$ cat src/rtl/fetch_queue.sv
// Instruction fetch front end: owns the fetch PC, reads the synchronous instruction
// memory and buffers returned words in a DEPTH-entry FIFO for the IF/ID register.
module fetch_queue #(
  parameter int          DEPTH    = 4,
  parameter logic [31:0] RESET_PC = 32'h0
) (
  input  logic                       clk,
  input  logic                       rst,
  output logic                       imem_req,
  output logic [31:0]                imem_addr,
  input  logic [31:0]                imem_rdata,
  input  logic                       redirect,
  input  logic [31:0]                redirect_pc,
  input  logic                       id_ready,
  output logic                       id_valid,
  output logic [31:0]                id_instr,
  output logic [31:0]                id_pc,
  output logic [$clog2(DEPTH+1)-1:0] count
);

  localparam int AW  = $clog2(DEPTH);
  localparam int CW  = $clog2(DEPTH+1);
  localparam int CW1 = CW + 1;

  logic [31:0]   fpc;
  logic [31:0]   resp_pc;
  logic          inflight;
  logic [AW-1:0] wr_ptr;
  logic [AW-1:0] rd_ptr;
  logic [31:0]   instr_mem [DEPTH];
  logic [31:0]   pc_mem    [DEPTH];

  logic [CW1-1:0] used;
  logic           push;
  logic           pop;

  // Handshake: id_valid/id_instr/id_pc describe the head entry; an entry is consumed
  // at a rising edge where id_valid && id_ready. id_valid never depends on id_ready.

  // Credits: occupied entries plus the one response that may still be returning.
  assign used      = CW1'(count) + CW1'(inflight);
  assign imem_req  = !rst && !redirect && (used < CW1'(DEPTH));
  assign imem_addr = fpc;

  // A response landing in a redirect cycle belongs to the abandoned path.
  assign push = inflight && !redirect;
  assign pop  = id_valid && id_ready;

  assign id_valid = (count != '0);
  assign id_instr = instr_mem[rd_ptr];
  assign id_pc    = pc_mem[rd_ptr];

  always_ff @(posedge clk or posedge rst) begin
    if (rst) begin
      fpc      <= RESET_PC;
      resp_pc  <= RESET_PC;
      inflight <= 1'b0;
      wr_ptr   <= '0;
      rd_ptr   <= '0;
      count    <= '0;
    end else if (redirect) begin
      fpc      <= redirect_pc;
      inflight <= 1'b0;
      wr_ptr   <= '0;
      rd_ptr   <= '0;
      count    <= '0;
    end else begin
      if (imem_req) begin
        fpc      <= fpc + 32'd1;
        resp_pc  <= fpc;
        inflight <= 1'b1;
      end else begin
        inflight <= 1'b0;
      end
      if (push) wr_ptr <= wr_ptr + AW'(1);
      if (pop)  rd_ptr <= rd_ptr + AW'(1);
      case ({push, pop})
        2'b10:   count <= count + CW'(1);
        2'b01:   count <= count - CW'(1);
        default: count <= count;
      endcase
    end
  end

  // Payload storage carries no reset; entries are only read when counted valid.
  always_ff @(posedge clk) begin
    if (push) begin
      instr_mem[wr_ptr] <= imem_rdata;
      pc_mem[wr_ptr]    <= resp_pc;
    end
  end

endmodule

$ cat config.mk
export PLATFORM = asap7
export DESIGN_NAME = fetch_queue
export DESIGN_NICKNAME = d
export VERILOG_FILES = /design/src/rtl/fetch_queue.sv
export SDC_FILE = /design/constraint.sdc
export NUM_CORES = 1
export LEC_CHECK = 0
export CORE_ASPECT_RATIO = 1.4
export CORE_MARGIN = 1
export CORE_UTILIZATION = 28
export CORNER = WC
export CTS_CLUSTER_SIZE = 16
export DETAILED_ROUTE_END_ITERATION = 10
export DONT_BUFFER_PORTS = 1
export PLACE_DENSITY = 0.53
export SETUP_SLACK_MARGIN = 2.0
export SLEW_MARGIN = 20
export SYNTH_ARGS = -nofsm -noshare
export SYNTH_HDL_FRONTEND = slang
export SYNTH_SLANG_ARGS = --single-unit
$ cat constraint.sdc
# times in ps, capacitances in fF
create_clock -name clk -period 545 [get_ports clk]
set_input_delay 54.5 -clock clk [delete_from_list [all_inputs] [get_ports clk]]
set_output_delay 54.5 -clock clk [all_outputs]
set_load 10 [all_outputs]
==> key figures, run 1 <==
Critical path
  – Worst Path Max Fanout: 7
  – Worst EP required: 491 ps
  – RR Startpoint: imem_addr[3]
  – FF-to-FF End: imem_addr[22]
  – Critical Path End Type: output port
  – Critical Path Start: rd_ptr[1]
  – Critical path endpoint: id_instr[6]
  – Delay of the slowest critical-path stage: 94 ps
  – Critical path cell sequence: BUFx3, BUFx12f, BUFx12f, BUFx12f, OA211x2, AO21x1, BUFx6f
  – WP buf/inv: 5
  – Critical Path Stages: 7
  – Top Family by Delay on Critical Path: buffers and inverters
  – Worst EP arrival: 501 ps
  – Flop2flop setup slack: 21 ps
  – Setup crit start kind: register
  – Crit-path most repeated cell: BUFx12f
  – Crit-path slowest cell: DFFASRHQNx1
  – Critical path class: reg -> out
  – R2R cell count: 7

Placed design
  – Dpl cell area: 234.5 um2
  – Post-DP HPWL: 3351 um
  – Post-Place Cells: 2013
  – Final Wtd Congestion: 0.5426
  – Port bufs: 0
  – Post-Place Setup Slack: 53.38 ps

Logic synthesis
  – Mapped Cells: 1705
  – Simple-Gate Fraction of Synth Area: 20.66%
  – XOR/XNOR Fraction of Synth Area: 0.7309%
  – Post-synth top area share: 33.72%
  – Post-synthesis adder-cell area fraction: 0%
  – Post-Syn Area: 221.4 um2
  – Dominant synthesized flop cell: DFFHQNx1
  – Sequential area share after synthesis: 46.04%
  – Synth warnings: 1
  – Main area contributors after synthesis: DFFHQNx1, DFFASRHQNx1, AO21x1, NAND2x1, NOR2x1
  – Synth cell types: 32
  – Largest family of logic cells by synthesized area: compound AO/OA/AOI/OAI gates
  – Dominant cell type by area after synthesis: DFFHQNx1
  – Yosys reg bits: 328
  – Asr flop ratio synth: 21.95%
  – Area fraction in compound gates after synthesis: 24.88%
  – Mapped Avg Cell Area: 0.1299 um2

Flow run
  – Max-Cap Viols: 0

STA
  – Worst Hold Slack: 7.254 ps
  – Clk_skew: 13.30 ps
  – Max_slew headroom: 32.26%
  – Setup TNS: -100.4 ps
  – Fin crit period: 556.0 ps
  – RSZ-0062 raised after global routing: true
  – Final Hold Fails: 0
  – FMAX: 1799 MHz
  – Setup ws final: -11.00 ps
  – Period utilization: 102.0%
  – Final setup violating endpoints: 26
  – Max-slew violation count: 0
  – Least-Margin Pin Slew: 216.8 ps

Route
  – Routed wire length: 5430 um
  – TritonRoute pass-1 iters: 6
  – Vias/cell: 6.968
  – Initial DRC Count: 373
  – Avg WL per Cell: 2.354 um
  – Remaining routing DRC violations: 0
  – Antenna viol nets, final: 0
  – Vias: 16.08k

Global route
  – GRT Util Overall: 6.988%
  – Vias in the first global route: 15.02k
  – GRT overflow: 0
  – Largest net degree at the start of global routing: 67
  – First-pass GRT wire length: 8200 um

Clock network
  – CTS Buf Count: 24
  – CTS clk-pin slew, worst paths: 21 ps
  – CTS tree: done
  – Worst skew pair latency: 136 ps
  – CTS Buffer Depth: 3
  – # clock sinks: 328
  – CTS H-tree depth: 1
  – Root Buffer: BUFx8

Die
  – Site Rows: 122
  – Starting Density: 28.35%
  – Die width: 25.77 um
  – Die area: 908.8 um2
  – Core Footprint: 780.9 um2
  – # IOs: 169
  – Die Y: 35.27 um

Power
  – Peak supply drop: 3562 uV
  – Final Power: 2.132 mW
  – Static leakage: 3283 nW
  – Power per cell area: 8044 nW/um2

Finish
  – Nets@finish: 2121
  – FF/Latch Area: 101.9 um2
  – Final cell count without fillers: 2307
  – Design Area, Final: 265.1 um2
  – Fin util: 33.95%
  – Multi-input logic area: 102.8 um2
  – Layout area overhead: 19.72%
  – # fillers: 3573
  – Ant diodes: 0
  – Share of layout cells above drive strength 1: 35.43%

Min path
  – Hold/Removal Path Class: in -> reg

Status
  – Failing checks: negative setup slack
  – Status: complete, but fails checks
[report_power, final]
group / total [mW] / switching (mW) / internal, mW
Clock: 0.445 / 0.200 / 0.245
Combinational: 0.879 / 0.509 / 0.368
Sequential: 0.809 / 0.0841 / 0.724
Total: 2.13 / 0.793 / 1.34
[routing by layer]
| metal | GRT usage, % | wire length [um] | vias to the layer above |
|---|---|---|---|
| M1 | - | - | 6238 |
| M2 | 15.63 | 2114 | 8948 |
| M3 | 15.15 | 2764 | 777 |
| M4 | 1.899 | 448 | 113 |
| M5 | 1.068 | 102 | 0 |
| M6 | 0 | 0 | 0 |
| M7 | 0 | 0 | - |
[worst min path at each step]
| stage | start | end | slack [ps] | cells after the start |
|---|---|---|---|---|
| after floorplan | imem_rdata[0] | instr_mem[1][0] | 67 | 1 |
| after global placement | imem_rdata[5] | instr_mem[1][5] | 68 | 1 |
| after detailed placement | imem_rdata[13] | instr_mem[2][13] | 68 | 1 |
| after CTS | imem_rdata[16] | instr_mem[1][16] | 0.004 | 4 |
| after global routing | imem_rdata[2] | instr_mem[3][2] | 0.3 | 4 |
| final | redirect | rd_ptr[1] | 7 | 3 |
[cell usage in the layout, fill, tap and decap left out, drive strengths merged]
| cell type | count |
|---|---|
| AO222 | 3 |
| AND5 | 3 |
| OR5 | 6 |
| XNOR2 | 8 |
| OR3 | 24 |
| OA211 | 67 |
| XOR2 | 2 |
| NAND2 | 151 |
| AO21 | 284 |
| NAND3 | 1 |
| AO22 | 1 |
| OR4 | 11 |
| AND4 | 4 |
| AND3 | 37 |
| TIEHI | 72 |
| OAI21 | 3 |
| BUF | 409 |
| AO31 | 1 |
| INV | 181 |
| AND2 | 121 |
| AO221 | 11 |
| AO32 | 13 |
| NOR2 | 143 |
| DFFHQN | 256 |
| DFFASRHQN | 72 |
| OR2 | 10 |
| OA21 | 89 |
| NOR3 | 3 |
| AOI21 | 77 |
[kinds of logic after synthesis]
kind of cell	after synthesis
AOI/OAI and AO/OA	549
and+or+nand+nor	514
DFF	328
buffers and inverters	303
xor gates and xnor gates	10
other	1
[timing repair]
action / in CTS / in global routing
cloned: 4 / 2
hold buffers: 235 / 3
setup endpoints to repair: 60 / 67
setup buffers: 15 / 0
pin swaps: 1 / 0
resized for setup: 63 / 24
endpoints found under the hold margin: 210 / 4
[area by class of cell]
class	instances	share of cell area [%]
inverter	178	2.981
clock buffer	34	3.108
clock inverter	2	0.05500
timing repair inverter	1	0.02200
sequential	328	38.46
tie	72	1.188
timing repair buffer	375	12.71
tap	244	2.684
multi-input combinational	1073	38.79
[worst min-delay path: cells and delay by family]
family,cells,cell delay (ps)
buffers and inverters,2,68
AND/OR/NAND/NOR,1,35
[cells in the mapped netlist (13+ instances only)]
| cell | number |
|---|---|
| DFFASRHQNx1 | 72 |
| BUFx2 | 121 |
| AND2x2 | 121 |
| NOR2x1 | 143 |
| AO21x1 | 284 |
| AO32x1 | 13 |
| INVx1 | 177 |
| OR3x1 | 24 |
| DFFHQNx1 | 256 |
| OA21x2 | 89 |
| AOI21x1 | 77 |
| AND3x1 | 37 |
| OA211x2 | 67 |
| NAND2x1 | 151 |
[flip-flops by register name, summed over array words and instances (netlist names)]
register / cells
count: 3
imem_addr: 32
inflight: 1
instr_mem: 128
pc_mem: 128
rd_ptr: 2
resp_pc: 32
wr_ptr: 2
No activity file was read; power rests on OpenSTA's default activity.
==> run 2: changes to the inputs <==
- SETUP_SLACK_MARGIN: 2.0 -> 30.0
- SLEW_MARGIN: 20 -> 10
==> key figures, run 2 (synthesis results as in run 1) <==
Global route
  – Largest net degree at the start of global routing: 67
  – GRT Util Overall: 7.110%
  – GRT overflow: 0
  – Vias in the first global route: 15.09k
  – First-pass GRT wire length: 8326 um

Power
  – Power per cell area: 8064 nW/um2
  – Final Power: 2.165 mW
  – Static leakage: 3383 nW
  – Peak supply drop: 3628 uV

STA
  – Setup ws final: -3.044 ps
  – Max_slew headroom: 29.71%
  – Max-slew violation count: 0
  – Final setup violating endpoints: 6
  – Clk_skew: 12.96 ps
  – FMAX: 1825 MHz
  – Fin crit period: 548.0 ps
  – Final Hold Fails: 0
  – Least-Margin Pin Slew: 224.9 ps
  – Period utilization: 100.6%
  – Worst Hold Slack: 2.722 ps
  – RSZ-0062 raised after global routing: true

Clock network
  – # clock sinks: 328
  – CTS Buffer Depth: 3
  – CTS tree: done
  – CTS H-tree depth: 1
  – Root Buffer: BUFx8
  – CTS clk-pin slew, worst paths: 21 ps
  – Worst skew pair latency: 136 ps
  – CTS Buf Count: 24

Route
  – Antenna viol nets, final: 0
  – WL M3: 2829 um
  – Routed wl M4: 434 um
  – Top Metal Used: M5
  – Remaining routing DRC violations: 0
  – Vias: 16.09k
  – Initial DRC Count: 380
  – TritonRoute pass-1 iters: 6
  – Vias/cell: 6.946
  – Routed wire length: 5511 um
  – Avg WL per Cell: 2.379 um
  – Wire length on M2: 2138 um

Critical path
  – R2R cell count: 6
  – Setup crit start kind: register
  – Worst EP required: 491 ps
  – Worst Path Max Fanout: 9
  – Worst EP arrival: 494 ps
  – Critical Path End Type: output port
  – Critical path class: reg -> out

Finish
  – Final cell count without fillers: 2317
  – Layout area overhead: 21.28%
  – Most frequent cells in the layout: BUFx2, AO21x1, DFFHQNx1
  – Share of layout cells above drive strength 1: 35.79%
  – Ant diodes: 0
  – Regs by FF count: instr_mem (128), pc_mem (128)
  – # fillers: 3554
  – Nets@finish: 2131
  – Commonest non-fill, non-tap cell in the layout: BUFx2
  – Fin util: 34.39%

Flow run
  – Max-Cap Viols: 0

Placed design
  – Post-Place Setup Slack: 53.38 ps
  – Post-Place Cells: 2013
  – Post-DP HPWL: 3351 um
  – Final Wtd Congestion: 0.5426
  – Port bufs: 0

Die
  – # IOs: 169
  – Die width: 25.77 um
  – Core Footprint: 780.9 um2
  – Die Y: 35.27 um
  – Die area: 908.8 um2
  – Starting Density: 28.35%
  – Site Rows: 122

Status
  – Failing checks: negative setup slack
  – Status: complete, but fails checks

Min path
  – Hold/Removal Path Class: in -> reg
  – Worst Hold Depth: 3
## run 2: cell count changes in the layout (fill, tap and decap cells not counted), sizes merged
cell	delta
BUF	+10
## run 2: what timing repair did
item / 4_1_cts / 5_1_grt
hold buffers: 234 / 4
endpoints found under the hold margin: 210 / 5
setup buffers: 12 / 4
resized for setup: 136 / 15
endpoints found under the setup margin: 65 / 72
cloned: 11 / 3
pin swaps: 1 / 7
## run 2: layout make-up
cell class                 count  area (um2)  area share [%]
multi-input combinational   1073       102.8           38.30
tap                          244       7.115           2.650
tie                           72       3.149           1.173
timing repair inverter         1     0.05832         0.02172
sequential                   328       101.9           37.96
inverter                     178       7.902           2.943
clock buffer                  34       8.238           3.068
clock inverter                 2      0.1458         0.05430
timing repair buffer         385       37.12           13.82
## run 2: path summary, 6_finish.rpt
| kind | start | end | slack (ps) |
|---|---|---|---|
| max | rd_ptr[1] | id_instr[12] | -3 |
| min | redirect | rd_ptr[1] | 3 |
| max reg2reg | imem_addr[14] | imem_addr[31] | 43 |
| min reg2reg | pc_mem[1][9] | pc_mem[1][9] | 79 |
| max in group asynchronous | rst | imem_addr[4] | 367 |
| min in group asynchronous | rst | imem_addr[31] | 7 |
## run 2: metal layers
layer | vias to the layer above | global-route usage (%)
M1 | 6258 | -
M2 | 8952 | 15.80
M3 | 783 | 15.47
M4 | 101 | 1.912
M5 | 0 | 1.143
M6 | 0 | 0
M7 | - | 0
## run 2: critical path, cell delays in order (launching register included)
cell and delay, ps:
DFFASRHQNx1 88, BUFx3 43, BUFx12f 35, BUFx6f 35
NAND2x1 14, OA211x2 54, AO21x1 44, BUFx6f 40
## run 2: power by group
group	internal [mW]	switching [mW]	total (mW)
Sequential	0.724	0.0841	0.809
Combinational	0.393	0.515	0.911
Clock	0.245	0.201	0.446
## run 2: stage by stage
stage	setup TNS (ps)	area (um2)
floorplan	0	224.5
global placement	0	234.5
detailed placement	0	234.5
CTS	-98.54	266.8
global route	-1016	268.5
finish	-7.081	268.5
